Note: the PDK is modified. The flow below ran on IHP SG13G2 with a modified .lib file, in which the cells' delays, pin capacitances and power were randomly rescaled. The results are therefore not those of the original IHP SG13G2. The other PDK files (.lef, .gds, wire RC) are unchanged.

File: config.mk
export PLATFORM = ihp-sg13g2
export DESIGN_NAME = wm_32
export DESIGN_NICKNAME = d
export VERILOG_FILES = /design/src/rtl/wm_32.sv
export SDC_FILE = /design/constraint.sdc
export NUM_CORES = 2
export LEC_CHECK = 0
export ABC_AREA = 1
export BUFFER_PORTS_ARGS = -buffer_cell sg13g2_buf_2
export CAP_MARGIN = 20
export CORE_ASPECT_RATIO = 1.2
export CORE_MARGIN = 22
export CORE_UTILIZATION = 60
export DETAILED_ROUTE_END_ITERATION = 7
export HOLD_SLACK_MARGIN = 0.1
export LIB_FILES = /design/modified/sg13g2_stdcell_typ_1p20V_25C.lib
export PLACE_DENSITY = 0.85
export SLEW_MARGIN = 20
export SYNTH_ARGS = -nofsm -noshare
export SYNTH_HDL_FRONTEND = slang
export SYNTH_SLANG_ARGS = --single-unit
File: constraint.sdc
create_clock -name clk -period 10.4 [get_ports clk]
set_clock_uncertainty 0.05 [all_clocks]
set_input_delay 1.04 -clock clk [delete_from_list [all_inputs] [get_ports clk]]
set_output_delay 1.04 -clock clk [all_outputs]
set_load 0.05 [all_outputs]
File: src/rtl/wm_32.sv
`default_nettype none
// ============================================================================
//  Module   : wm_32
//  Purpose  : Unsigned 32x32 -> 64-bit Wallace-tree multiplier with a
//             two-stage free-running pipeline (tree | carry-propagate add).
//  Revision : 1.0 - initial release
// ============================================================================
module wm_32 (
  input  logic        clk,
  input  logic        rst,
  input  logic [31:0] A,
  input  logic [31:0] B,
  output logic [63:0] product
);

  localparam int c_rows   = 32;
  localparam int c_layers = 8;

  // Row storage for every reduction layer. Layer 0 holds the partial
  // products and layer 8 holds the final sum/carry pair in rows 0 and 1.
  logic [63:0] w_tree [0:c_layers][0:c_rows-1];
  logic [63:0] w_sum;
  logic [63:0] w_carry;
  logic [63:0] r_s1_sum;
  logic [63:0] r_s1_carry;

  // The 3:2 compressors work on whole 64-bit rows. Columns where one input
  // is always zero collapse to half adders during synthesis.
  always_comb begin
    int n;
    for (int l = 0; l <= c_layers; l++) begin
      for (int r = 0; r < c_rows; r++) begin
        w_tree[l][r] = 64'b0;
      end
    end
    for (int r = 0; r < c_rows; r++) begin
      w_tree[0][r] = B[r] ? ({32'b0, A} << r) : 64'b0;
    end
    n = c_rows;
    for (int l = 0; l < c_layers; l++) begin
      for (int g = 0; g < n / 3; g++) begin
        w_tree[l+1][2*g]   = w_tree[l][3*g] ^ w_tree[l][3*g+1] ^ w_tree[l][3*g+2];
        w_tree[l+1][2*g+1] = ((w_tree[l][3*g]   & w_tree[l][3*g+1]) |
                              (w_tree[l][3*g]   & w_tree[l][3*g+2]) |
                              (w_tree[l][3*g+1] & w_tree[l][3*g+2])) << 1;
      end
      // Rows that do not fill a complete group of three pass straight down.
      for (int k = 0; k < n % 3; k++) begin
        w_tree[l+1][2*(n/3)+k] = w_tree[l][3*(n/3)+k];
      end
      n = 2 * (n / 3) + n % 3;
    end
  end

  assign w_sum   = w_tree[c_layers][0];
  assign w_carry = w_tree[c_layers][1];

  always_ff @(posedge clk or posedge rst) begin
    if (rst) begin
      r_s1_sum   <= 64'b0;
      r_s1_carry <= 64'b0;
      product    <= 64'b0;
    end else begin
      r_s1_sum   <= w_sum;
      r_s1_carry <= w_carry;
      product    <= r_s1_sum + r_s1_carry;
    end
  end

endmodule
`default_nettype wire

File: ihp-sg13g2_excerpts/config.mk
# Some lines of ihp-sg13g2/config.mk
# The design's config.mk overrides what is set with ?=.
export DONT_USE_CELLS += \
sg13g2_lgcp_1 \
sg13g2_sighold \
sg13g2_slgcp_1 \
sg13g2_dfrbp_2
export CORE_MARGIN ?= 17.5
export PLACE_DENSITY ?= 0.65
export MIN_ROUTING_LAYER    ?= Metal2
export MAX_ROUTING_LAYER    ?= Metal5
File: ihp-sg13g2_excerpts/tech.lef
# Some lines of ihp-sg13g2/lef/sg13g2_tech.lef
LAYER Metal1
  TYPE ROUTING ;
  DIRECTION HORIZONTAL ;
  PITCH 0.42 ;
  WIDTH 0.16 ;
END Metal1
LAYER Metal2
  TYPE ROUTING ;
  DIRECTION VERTICAL ;
  PITCH 0.48 ;
  WIDTH 0.20 ;
END Metal2
LAYER Metal3
  TYPE ROUTING ;
  DIRECTION HORIZONTAL ;
  PITCH 0.42 ;
  WIDTH 0.20 ;
END Metal3
LAYER Metal4
  TYPE ROUTING ;
  DIRECTION VERTICAL ;
  PITCH 0.48 ;
  WIDTH 0.20 ;
END Metal4
LAYER Metal5
  TYPE ROUTING ;
  DIRECTION HORIZONTAL ;
  PITCH 0.42 ;
  WIDTH 0.20 ;
END Metal5
# Some lines of ihp-sg13g2/lef/sg13g2_stdcell.lef
SITE CoreSite
  CLASS CORE ;
  SIZE 0.48 BY 3.78 ;
END CoreSite
File: ihp-sg13g2_excerpts/setRC.tcl
# Some lines of ihp-sg13g2/setRC.tcl
# Resistance in kohm and capacitance in pF, per um of wire. Final timing uses extracted values instead.
set_layer_rc -layer Metal2 -resistance 2.53519E-03 -capacitance 1.69121E-04
set_layer_rc -layer Metal3 -resistance 1.54329E-03 -capacitance 1.82832E-04
set_layer_rc -layer Metal4 -resistance 6.31424E-04 -capacitance 1.66454E-04
set_layer_rc -layer Metal5 -resistance 6.84051E-04 -capacitance 8.57431E-05
set_wire_rc -signal -resistance 2.07259E-03 -capacitance 1.73072E-04
set_wire_rc -clock -resistance 2.48603E-03 -capacitance 1.44812E-04
File: ihp-sg13g2_excerpts/modified/cells.lib
/* modified .lib: these are not the original PDK's values */
/* An excerpt, not the whole library; the values are the modified ones that the flow read. Cells:
   for some kinds of gate, the type with the most total area after synthesis. It also covers part of
   the worst setup path after layout. Some of that path's arcs have their delay table, with only the
   index points near the path's slews and loads. Of an arc's conditions, only those that set its
   delay on the path are kept. Further tables are examples, with their first few index points only.
   Everything else is left out. */
/* /design/modified/sg13g2_stdcell_typ_1p20V_25C.lib (modified) */
library (sg13g2_stdcell_typ_1p20V_25C) {
  delay_model : table_lookup;
  capacitive_load_unit (1,pf);
  leakage_power_unit : "1pW";
  time_unit : "1ns";
  voltage_unit : "1V";
  nom_voltage : 1.2;
  power_lut_template (POWER_7x7ds1) {
    variable_1 : input_transition_time;
    variable_2 : total_output_net_capacitance;
  }
  lu_table_template (TIMING_DELAY_7x7ds1) {
    variable_1 : input_net_transition;
    variable_2 : total_output_net_capacitance;
  }
  power_lut_template (passive_POWER_7x1ds1) {
    variable_1 : input_transition_time;
  }
  cell (sg13g2_a21oi_1) {
    area : 9.072;
    cell_leakage_power : 78.9891;
    pin (Y) {
      direction : "output";
      function : "!((A1*A2)+B1)";
      timing () {
        related_pin : "A2";
        timing_sense : negative_unate;
        timing_type : combinational;
        cell_rise (TIMING_DELAY_7x7ds1) {
          index_1 ("0.0186, 0.0966, 0.174");
          index_2 ("0.001, 0.0234");
          values ( \
            "0.0571433, 0.193909", \
            "0.0864495, 0.228422", \
            "0.104141, 0.257375" \
          );
        }
      }
    }
    pin (A1) {
      direction : "input";
      capacitance : 0.0029235;
    }
    pin (A2) {
      direction : "input";
      capacitance : 0.00295801;
    }
    pin (B1) {
      direction : "input";
      capacitance : 0.00279194;
    }
  }
  cell (sg13g2_and2_1) {
    area : 9.072;
    cell_leakage_power : 136.234;
    pin (X) {
      direction : "output";
      function : "(A*B)";
      timing () {
        related_pin : "A";
        timing_sense : positive_unate;
        timing_type : combinational;
        cell_rise (TIMING_DELAY_7x7ds1) {
          index_1 ("0.174, 0.3294");
          index_2 ("0.001, 0.0234");
          values ( \
            "0.144729, 0.230136", \
            "0.180854, 0.26979" \
          );
        }
      }
    }
    pin (A) {
      direction : "input";
      capacitance : 0.00239001;
    }
    pin (B) {
      direction : "input";
      capacitance : 0.00238395;
    }
  }
  cell (sg13g2_buf_1) {
    area : 7.2576;
    pin (X) {
      direction : "output";
      function : "A";
      timing () {
        related_pin : "A";
        timing_sense : positive_unate;
        timing_type : combinational;
        cell_rise (TIMING_DELAY_7x7ds1) {
          index_1 ("0.0966, 0.174");
          index_2 ("0.0648, 0.108");
          values ( \
            "0.37586, 0.546734", \
            "0.406516, 0.577162" \
          );
        }
      }
    }
    pin (A) {
      direction : "input";
      capacitance : 0.00255763;
    }
  }
  cell (sg13g2_buf_8) {
    area : 23.5872;
    cell_leakage_power : 955.912;
    pin (X) {
      direction : "output";
      function : "A";
    }
    pin (A) {
      direction : "input";
      capacitance : 0.00967933;
    }
  }
  cell (sg13g2_dfrbpq_1) {
    area : 48.9888;
    cell_leakage_power : 433.939;
    pin (Q) {
      direction : "output";
      function : "IQ";
      timing () {
        related_pin : "CLK";
        timing_sense : non_unate;
        timing_type : rising_edge;
        cell_rise (TIMING_DELAY_7x7ds1) {
          index_1 ("0.0186, 0.0966, 0.174");
          index_2 ("0.001, 0.0234");
          values ( \
            "0.248536, 0.352274", \
            "0.308274, 0.412926", \
            "0.349088, 0.453548" \
          );
        }
      }
    }
    pin (CLK) {
      direction : "input";
      capacitance : 0.00332362;
      internal_power () {
        rise_power (passive_POWER_7x1ds1) {
          index_1 ("0.0186, 0.0966");
          values ( \
            "0.0153551, 0.0148181" \
          );
        }
      }
    }
    pin (D) {
      direction : "input";
      capacitance : 0.00170354;
    }
    pin (RESET_B) {
      direction : "input";
      capacitance : 0.00610399;
    }
    ff (IQ,IQN) {
      clear : "RESET_B'";
      clocked_on : "CLK";
      next_state : "D";
    }
  }
  cell (sg13g2_inv_1) {
    area : 5.4432;
    cell_leakage_power : 42.2121;
    pin (Y) {
      direction : "output";
      function : "!(A)";
      timing () {
        related_pin : "A";
        timing_sense : negative_unate;
        timing_type : combinational;
        cell_fall (TIMING_DELAY_7x7ds1) {
          index_1 ("0.0966, 0.174, 0.3294, 0.6408");
          index_2 ("0.001, 0.0234, 0.039, 0.0648");
          values ( \
            "0.0670663, 0.199166, 0.262765, 0.361085", \
            "0.0851875, 0.256703, 0.331531, 0.43916", \
            "0.108106, 0.3428, 0.439329, 0.569952", \
            "0.139537, 0.469975, 0.600768, 0.773469" \
          );
        }
      }
    }
    pin (A) {
      direction : "input";
      capacitance : 0.00289612;
    }
  }
  cell (sg13g2_nand2_1) {
    area : 7.2576;
    cell_leakage_power : 104.807;
    pin (Y) {
      direction : "output";
      function : "!(A*B)";
      timing () {
        related_pin : "A";
        timing_sense : negative_unate;
        timing_type : combinational;
        cell_fall (TIMING_DELAY_7x7ds1) {
          index_1 ("0.0186, 0.0966, 0.174");
          index_2 ("0.001, 0.0234");
          values ( \
            "0.0509523, 0.2098", \
            "0.0894537, 0.279862", \
            "0.111156, 0.340025" \
          );
        }
      }
    }
    pin (A) {
      direction : "input";
      capacitance : 0.00317452;
    }
    pin (B) {
      direction : "input";
      capacitance : 0.00327593;
    }
  }
  cell (sg13g2_nor2_1) {
    area : 7.2576;
    cell_leakage_power : 67.9973;
    pin (Y) {
      direction : "output";
      function : "!(A+B)";
      internal_power () {
        related_pin : "B";
        rise_power (POWER_7x7ds1) {
          index_1 ("0.0186, 0.0966, 0.174");
          index_2 ("0.001, 0.0234, 0.039");
          values ( \
            "0.00272673, 0.00323673, 0.0032398", \
            "0.0026249, 0.00292754, 0.0029709", \
            "0.002813, 0.00290054, 0.00292378" \
          );
        }
      }
    }
    pin (A) {
      direction : "input";
      capacitance : 0.003588;
    }
    pin (B) {
      direction : "input";
      capacitance : 0.00344449;
    }
  }
  cell (sg13g2_nor2b_1) {
    area : 9.072;
    pin (Y) {
      direction : "output";
      function : "!(A+!B_N)";
      timing () {
        related_pin : "B_N";
        timing_sense : positive_unate;
        timing_type : combinational;
        cell_fall (TIMING_DELAY_7x7ds1) {
          index_1 ("0.0966, 0.174, 0.3294");
          index_2 ("0.001, 0.0234");
          values ( \
            "0.120021, 0.191743", \
            "0.14697, 0.219968", \
            "0.184335, 0.260746" \
          );
        }
      }
    }
    pin (A) {
      direction : "input";
      capacitance : 0.00344971;
    }
    pin (B_N) {
      direction : "input";
      capacitance : 0.0026738;
    }
  }
  cell (sg13g2_o21ai_1) {
    area : 9.072;
    cell_leakage_power : 97.5128;
    pin (Y) {
      direction : "output";
      function : "!((A1+A2)*B1)";
      timing () {
        related_pin : "B1";
        timing_sense : negative_unate;
        timing_type : combinational;
        when : "(!A1 * A2)";
        cell_fall (TIMING_DELAY_7x7ds1) {
          index_1 ("0.3294, 0.6408");
          index_2 ("0.001, 0.0234");
          values ( \
            "0.119306, 0.391101", \
            "0.14772, 0.508211" \
          );
        }
      }
    }
    pin (A1) {
      direction : "input";
      capacitance : 0.00330412;
    }
    pin (A2) {
      direction : "input";
      capacitance : 0.00327379;
    }
    pin (B1) {
      direction : "input";
      capacitance : 0.00314544;
    }
  }
  cell (sg13g2_or2_1) {
    area : 9.072;
    cell_leakage_power : 101.108;
    pin (X) {
      direction : "output";
      function : "(A+B)";
      timing () {
        related_pin : "A";
        timing_sense : positive_unate;
        timing_type : combinational;
        cell_rise (TIMING_DELAY_7x7ds1) {
          index_1 ("0.0186, 0.0966");
          index_2 ("0.001, 0.0234, 0.039");
          values ( \
            "0.055803, 0.121118, 0.164116", \
            "0.0925951, 0.158428, 0.201479" \
          );
        }
      }
    }
    pin (A) {
      direction : "input";
      capacitance : 0.00288844;
    }
    pin (B) {
      direction : "input";
      capacitance : 0.00268763;
    }
  }
  cell (sg13g2_xnor2_1) {
    area : 14.5152;
    cell_leakage_power : 163.604;
    pin (Y) {
      direction : "output";
      function : "!(A^B)";
      internal_power () {
        related_pin : "B";
        rise_power (POWER_7x7ds1) {
          index_1 ("0.0186, 0.0966");
          index_2 ("0.001, 0.0234");
          values ( \
            "0.0105797, 0.0105357", \
            "0.0101312, 0.0103409" \
          );
        }
      }
    }
    pin (A) {
      direction : "input";
      capacitance : 0.00590288;
    }
    pin (B) {
      direction : "input";
      capacitance : 0.00534273;
    }
  }
  cell (sg13g2_xor2_1) {
    area : 14.5152;
    pin (X) {
      direction : "output";
      function : "(A^B)";
      timing () {
        related_pin : "B";
        timing_sense : positive_unate;
        timing_type : combinational;
        when : "!A";
        cell_fall (TIMING_DELAY_7x7ds1) {
          index_1 ("0.0186, 0.0966");
          index_2 ("0.001, 0.0234");
          values ( \
            "0.0761066, 0.133363", \
            "0.105447, 0.164062" \
          );
        }
      }
    }
    pin (A) {
      direction : "input";
      capacitance : 0.00603253;
    }
    pin (B) {
      direction : "input";
      capacitance : 0.00539239;
    }
  }
}
# results with the modified .lib
# == Yosys cells after proc, flatten, opt, wreduce, memory -nomap -nowiden ==
# Cells that the tools add are included.
# word_totals
regBits,191
latchBits,0
ramBits,0
romBits,0
input_bits,66
out_inout_bits,64
elab_cells,246
memories,0
# classes
add_sub_neg,1
mul,0
n_div,0
n_lt_le_gt_ge,0
n_eq_ne,0
shift,0
n_mux,32
bitwise,210
reduce_logical,0
# ops
cell,n
63-bit AND,17
63-bit bitwise OR,15
64-bit bitwise XOR,10
55-bit bitwise OR,3
62-bit by 63-bit AND with 63-bit output,2
61-bit by 62-bit AND with 62-bit output,2
62-bit bitwise OR,2
60-bit by 61-bit AND with 61-bit output,2
59-bit by 60-bit AND with 60-bit output,2
59-bit by 60-bit bitwise XOR with 60-bit output,2
56-bit by 59-bit AND with 59-bit output,2
56-bit by 58-bit AND with 58-bit output,2
53-bit by 55-bit AND with 55-bit output,2
50-bit by 51-bit AND with 51-bit output,2
50-bit by 51-bit bitwise XOR with 51-bit output,2
47-bit by 49-bit AND with 49-bit output,2
42-bit by 47-bit AND with 47-bit output,2
47-bit bitwise OR,2
44-bit by 46-bit AND with 46-bit output,2
46-bit bitwise OR,2
41-bit by 42-bit AND with 42-bit output,2
41-bit by 42-bit bitwise XOR with 42-bit output,2
38-bit by 41-bit AND with 41-bit output,2
41-bit bitwise OR,2
other kinds (155),158

# == Longest topological paths before layout ==
# logic_depth
word_depth,25
depth_mapped,34
ltp_nobuf,32

# == Least setup slack after synthesis ==
# OpenSTA, ideal clock, no wires.
# synth_timing
kind,in2reg
start,in B[23]
end,reg r_s1_sum[37]
setup_ns,0.199
t_arrival_ns,4.451
required_ns,10.151
path_slack_ns,5.701
stages,28
n_path_buf,2
path_cell_list,buf_4 -> inv_4 -> buf_8 -> nor3_2 -> nand2b_1 -> xnor2_1 -> and2_1 -> nor2_1 -> xnor2_1 -> nand2_2 -> nor2b_2 -> xor2_1 -> inv_1 -> nor2_1 -> o21ai_1 -> a21o_1 -> o21ai_1 -> nor2_2 -> o21ai_1 -> nor2b_2 -> nor2_2 -> xor2_1 -> o21ai_1 -> a21o_1 -> o21ai_1 -> and2_1 -> nor2_2 -> xnor2_1
# synth_between
elab_chain_len,22
elab_cells_between_ends,71
classes_between,mux: 1; bitwise: 70
# synth_lines
element,line_no,text
from (decl),12,"input logic [31:0] B,"
55-bit two-way mux (*),37,"w_tree[0][r] = B[r] ? ({32'b0, A} << r) : 64'b0;"
53-bit by 55-bit AND with 55-bit output,44,(w_tree[l][3*g] & w_tree[l][3*g+2]) |
54-bit by 55-bit bitwise OR with 55-bit output,43,w_tree[l+1][2*g+1] = ((w_tree[l][3*g] & w_tree[l][3*g+1]) |
55-bit bitwise OR,44,
56-bit by 58-bit AND with 58-bit output or 56-bit by 59-bit AND with 59-bit output (tied branches),"43, 44",
58-bit by 59-bit bitwise OR with 59-bit output,43,
59-bit bitwise OR,44,
56-bit by 60-bit AND with 60-bit output,44,
(+6 left out),-,
63-bit AND,44,
63-bit bitwise OR,43,
63-bit bitwise OR,44,
63-bit AND,43,
63-bit bitwise OR,43,
63-bit bitwise OR,44,
64-bit bitwise XOR (*) (2 in series),42,w_tree[l+1][2*g] = w_tree[l][3*g] ^ w_tree[l][3*g+1] ^ w_tree[l][3*g+2];
named net w_sum[37],22,logic [63:0] w_sum;
to (signal assigned),64,r_s1_sum <= w_sum;
to (decl),24,logic [63:0] r_s1_sum;
# Mark *: on every way through the listed nets, which the timed path passes. The rest lies on a longest branch.

# == Worst setup path after layout ==
# layout_timing
start,in A[2]
end,reg r_s1_sum[31]
# layout_between
elab_chain_len,22
elab_cells_between_ends,81
classes_between,mux: 7; bitwise: 74
# layout_lines
element,line_no,text
from (decl),11,"input logic [31:0] A,"
56-bit two-way mux or 55-bit two-way mux (tied branches),37,
56-bit by 57-bit AND with 57-bit output (tied with other cells),43,
57-bit by 58-bit bitwise OR with 58-bit output or 54-bit by 55-bit bitwise OR with 55-bit output (tied branches),43,
58-bit bitwise OR or 55-bit bitwise OR (tied branches),44,
56-bit by 59-bit AND with 59-bit output or 56-bit by 58-bit AND with 58-bit output (tied branches),"44, 43",
58-bit by 59-bit bitwise OR with 59-bit output,43,
59-bit bitwise OR,44,
56-bit by 60-bit AND with 60-bit output,44,
(+7 left out),-,
63-bit bitwise OR,43,
63-bit bitwise OR,44,
63-bit AND,43,
63-bit bitwise OR,43,
63-bit bitwise OR,44,
64-bit bitwise XOR,42,
64-bit bitwise XOR (*),42,
named net w_sum[31],22,
# Marks and branches as above.

# == Cells and area after synthesis, for the excerpt's cell types ==
# synth_cells_by_type
lib_cell,n,total_area_um2
xnor2_1,786,11408.9
nor2_1,1319,9572.8
dfrbpq_1,182,8916.0
nor2b_1,786,7130.6
o21ai_1,741,6722.4
nand2_1,825,5987.5
a21oi_1,498,4517.9
xor2_1,308,4470.7
inv_1,715,3891.9
buf_8,103,2429.5
and2_1,111,1007.0
buf_1,46,333.8
or2_1,33,299.4
types not in the excerpt (21),781,8230.9
all cells,7234,74919.2

# == Worst setup path after layout, arc by arc ==
# Extracted parasitics: loads include the wires, and delays are computed at the effective capacitance, not at the whole load.
# layout_path_start
kind,in2reg
input_arrival_ns,1.0400
# layout_arcs
lib_cell,pins,edges,wire_delay_in_ns,in_slew_ns,output_load_pF,cell_delay_ns,out_arrival_ns
buf_2,A -> X,rise -> rise,0.0005,0.0009,0.0317,0.1334,1.1738
buf_1,A -> X,rise -> rise,0.0014,0.1042,0.0726,0.4068,1.5820
inv_1,A -> Y,rise -> fall,0.0007,0.4250,0.0400,0.4942,2.0770
o21ai_1,A1 -> Y,fall -> rise,0.0008,0.3523,0.0257,0.5576,2.6354
o21ai_1,B1 -> Y,rise -> fall,0.0009,0.4754,0.0231,0.4412,3.0775
nand2_1,B -> Y,fall -> rise,0.0007,0.3556,0.0082,0.2228,3.3011
nor2b_1,B_N -> Y,rise -> rise,0.0000,0.1771,0.0065,0.2080,3.5091
xnor2_1,B -> Y,rise -> rise,0.0001,0.1129,0.0207,0.1935,3.7026
and2_1,A -> X,rise -> rise,0.0006,0.1884,0.0086,0.1770,3.8802
nor2_1,B -> Y,rise -> fall,0.0000,0.0617,0.0040,0.0552,3.9355
nor2_1,B -> Y,fall -> rise,0.0000,0.0588,0.0086,0.1225,4.0580
nand2_1,A -> Y,rise -> fall,0.0001,0.1200,0.0086,0.1646,4.2227
(+3 left out),-,-,-,-,-,-,-
nor2_1,A -> Y,fall -> rise,0.0001,0.0950,0.0102,0.1580,4.8254
nor2_1,A -> Y,rise -> fall,0.0001,0.1420,0.0089,0.1168,4.9422
xor2_1,B -> X,fall -> fall,0.0001,0.0767,0.0074,0.1147,5.0570
nor2_1,A -> Y,fall -> rise,0.0000,0.0743,0.0089,0.1392,5.1962
inv_1,A -> Y,rise -> fall,0.0001,0.1257,0.0034,0.0899,5.2861
a21oi_1,A2 -> Y,fall -> rise,0.0000,0.0603,0.0072,0.1113,5.3974
nand2b_1,A_N -> Y,rise -> rise,0.0001,0.0892,0.0067,0.1672,5.5647
nor2b_1,B_N -> Y,rise -> rise,0.0000,0.0817,0.0065,0.1707,5.7354
xnor2_1,B -> Y,rise -> rise,0.0001,0.1008,0.0154,0.1572,5.8926
nand2_2,A -> Y,rise -> fall,0.0003,0.1524,0.0102,0.1436,6.0365
nor2b_1,B_N -> Y,fall -> fall,0.0001,0.1048,0.0060,0.1391,6.1757
xnor2_1,B -> Y,fall -> fall,0.0000,0.0603,0.0023,0.0886,6.2644
# layout_path_end
t_arrival_ns,6.2644
required_ns,10.6353
path_slack_ns,4.3709

# results with the modified .lib
==> results.md <==
* CP max FO at 8
* Post-DRT Antenna Nets at 0
* Top-area cell type share of the netlist area at around 15%
* Design area at between 70000 and 80000 um^2
* Number of global-route vias before repair at ~40000
* Final min period at roughly 6000 ps
* Metal2 GRT Util at about a third
* Dpl cell area at 73600 um^2
* Synth area leader: xnor2_1
* Fillers at a little over 7000
* Seq cells post-synth at approximately 180
* Area grow syn2layout at 1.38%
* Power Density at 146 nW/um^2
* IO Port Bufs at 129
* Initial DRC count at 3096
* Core region area at between 100000 and 150000 um^2
* MaxCap Viol Count at 0
* Final Hold Fails at 0
* Initial antenna violation count at 1
* Nets at about 7500
* CTS tree: built
* Hold crit path type: reg2reg
* Post-DP HPWL at 149 mm
* CP required at ~11000 ps
* Die height at approximately 430 um
* Critical path data arrival time at ~6300 ps
* Sequential area share after synthesis at a little under an eighth
* Fin worst setup slack at about 4400 ps
* GRT Max-Usage Layer: Metal2
* Pwr Total at approximately 0.011 W
* Die Area at between 150000 and 200000 um^2
* Area contributors post-synth: xnor2_1 15%, nor2_1 13%, dfrbpq_1 12%
* Leakage at between 4000 and 5000 nW
* Hold Crit Start: r_s1_sum[4]$_DFF_PP0_
* Drt drc at 0
* Die X at approximately 370 um
* # IOs at 130
* Worst-skew pair later-pin latency at about 500 ps
* Row count at approximately 100
* Post-Syn Area at between 70000 and 80000 um^2
* Initial Util at approximately 60%
* Number of max-fanout violations in the final report at 1
* Root Buffer: buf_16
* Worst slew pin tran at between 500 and 600 ps
* Tcrit/Tclk final at 58.0%
* Layout cell share with drive strength beyond 1 at 3.82%
* CP Launch Type: input pin
* DR WL/cell at 23.2 um
* GRT Overall Usage at about 14%
* DP Worst Slack at slightly above 4000 ps
* Crit Path Class: in2reg
* TritonCTS buffer count at between 40 and 50
* Setup Viol. Count Final at 0
* Count leader, synth: nor2_1
* Rel. slew slack at roughly 77%
* Via Count at around 45000
* Worst setup path startpoint: A[2]
* Grt Metal3 use at approximately a fifth
* Drt total wl at 173 mm
* Maximum number of pins on one net before global-route repair at 17
* Maximum root-to-sink buffer count at 3
* Worst Setup End Kind: flip-flop
* Clk pin slew, worst setup/hold paths at roughly 30 ps
* RSZ-0062 raised after global routing: false
* Mapped Avg Cell Area at approximately 10 um^2
* Syn Nets at 7300
* Hold slack at 263 ps
* Initial DRT Pass Iterations at 5
* Setup Total Neg Slack at 0 ps
* Multi-input logic area at around 57000 um^2
* Synth top cells by count: 1319 x nor2_1, 825 x nand2_1, 786 x nor2b_1, 786 x xnor2_1, 741 x o21ai_1
* # hold bufs at CTS at 0
* # Taps at 0
* RD Place Congestion at between 0.5 and 0.6
* Slew Limit Fails at 0
* Total congestion overflow at 0
* Yosys cell types at 34
* Status: finished, violations left
* FMAX at roughly 0.17 GHz
* Maximum vdd drop at ~13 mV
* Grt Metal4 use at between 2 and 3%
* H-tree levels at 5
* CTS Sinks at about 180
* Ys Warns at 1
* Post-CTS setup buffer count at 0
* Reg2reg start: r_s1_carry[9]$_DFF_PP0_
* Ys flop type: dfrbpq_1
* Syn Inst Count at between 7000 and 8000
* Violated checks: fanout limit
* First-pass GRT wire length at ~270 mm
* Post-cts sizing count at 0
* Register Area at between 8000 and 9000 um^2
* Avg Vias per Cell at around 6.1
-- state kept, by name, indices dropped and copies added, names as in the netlist --
register,flops
product,64
r_s1_carry,55
r_s1_sum,63
-- cell usage in the layout, fill, tap and decap left out --
cell type  count
nor2_1      1319
nand2_1      825
nor2b_1      786
xnor2_1      786
o21ai_1      741
inv_1        715
a21oi_1      498
buf_1        368
nor3_1       309
xor2_1       308
dfrbpq_1     182
buf_2        139
and2_1       111
nand2b_1     102
buf_16        49
nand3_1       34
or2_1         33
inv_2         31
a22oi_1       27
nand2_2       20
a21o_1        14
inv_4         13
nand4_1       12
nor2_2        12
nor3_2         8
a221oi_1       7
nor2b_2        7
inv_8          4
and3_1         4
a21oi_2        2
nand3b_1       2
antennanp      1
or3_1          1
-- power by group --
group	switching [W]	internal [W]
Sequential	0.0000638	0.00232
Combinational	0.00389	0.00354
Clock	0.000297	0.000996
-- worst max-delay path: stages --
cell and delay (ps):
buf_2 130, buf_1 410, inv_1 490, o21ai_1 560, o21ai_1 440, nand2_1 220
nor2b_1 210, xnor2_1 190, and2_1 180, nor2_1 60, nor2_1 120, nand2_1 160
nand2_1 140, xor2_1 170, inv_1 130, nor2_1 160, nor2_1 120, xor2_1 110
nor2_1 140, inv_1 90, a21oi_1 110, nand2b_1 170, nor2b_1 170, xnor2_1 160
nand2_2 140, nor2b_1 140, xnor2_1 90
-- worst paths after layout --
kind | to | slack, ps | cells past startpoint
worst max-delay path | r_s1_sum[31]$_DFF_PP0_ | 4370 | 27
worst min-delay path | product[4]$_DFF_PP0_ | 260 | 0
worst max register to register | product[60]$_DFF_PP0_ | 5650 | 32
worst min register to register | product[4]$_DFF_PP0_ | 260 | 0
max in group asynchronous | product[47]$_DFF_PP0_ | 7240 | 7
min in group asynchronous | product[20]$_DFF_PP0_ | 1310 | 3
-- cell families after synthesis --
| logic type | count (synthesis) | share of synthesized area, % |
|---|---|---|
| xor gates and xnor gates | 1094 | 21.2 |
| and+or+nand+nor | 3585 | 38.5 |
| DFF | 182 | 11.9 |
| AOI/OAI and AO/OA | 1289 | 15.8 |
| buffers and inverters | 1084 | 12.6 |
-- final cells by class --
cell class	count	share of cell area, %
repair buffers	497	5.06
flip-flops and latches	182	11.7
clock buffers	59	3.05
multi-input cells	5968	74.4
inverters	763	5.70
diodes	1	0.00717
-- per-stage QoR --
step                      utilization [%]  std cells
after floorplan                         -       7234
after global placement               59.3       7410
after detailed placement             59.3       7410
after CTS                            61.2       7469
after global routing                 61.2       7469
final                                61.2       7470
-- layer usage --
metal / vias up / routed length, um
Metal2: 19867 / 78900
Metal4: 71 / 22400
Metal3: 2429 / 71500
Metal5: - / 477
Metal1: 23084 / -
Note: power is estimated with default switching activity, not from simulation.
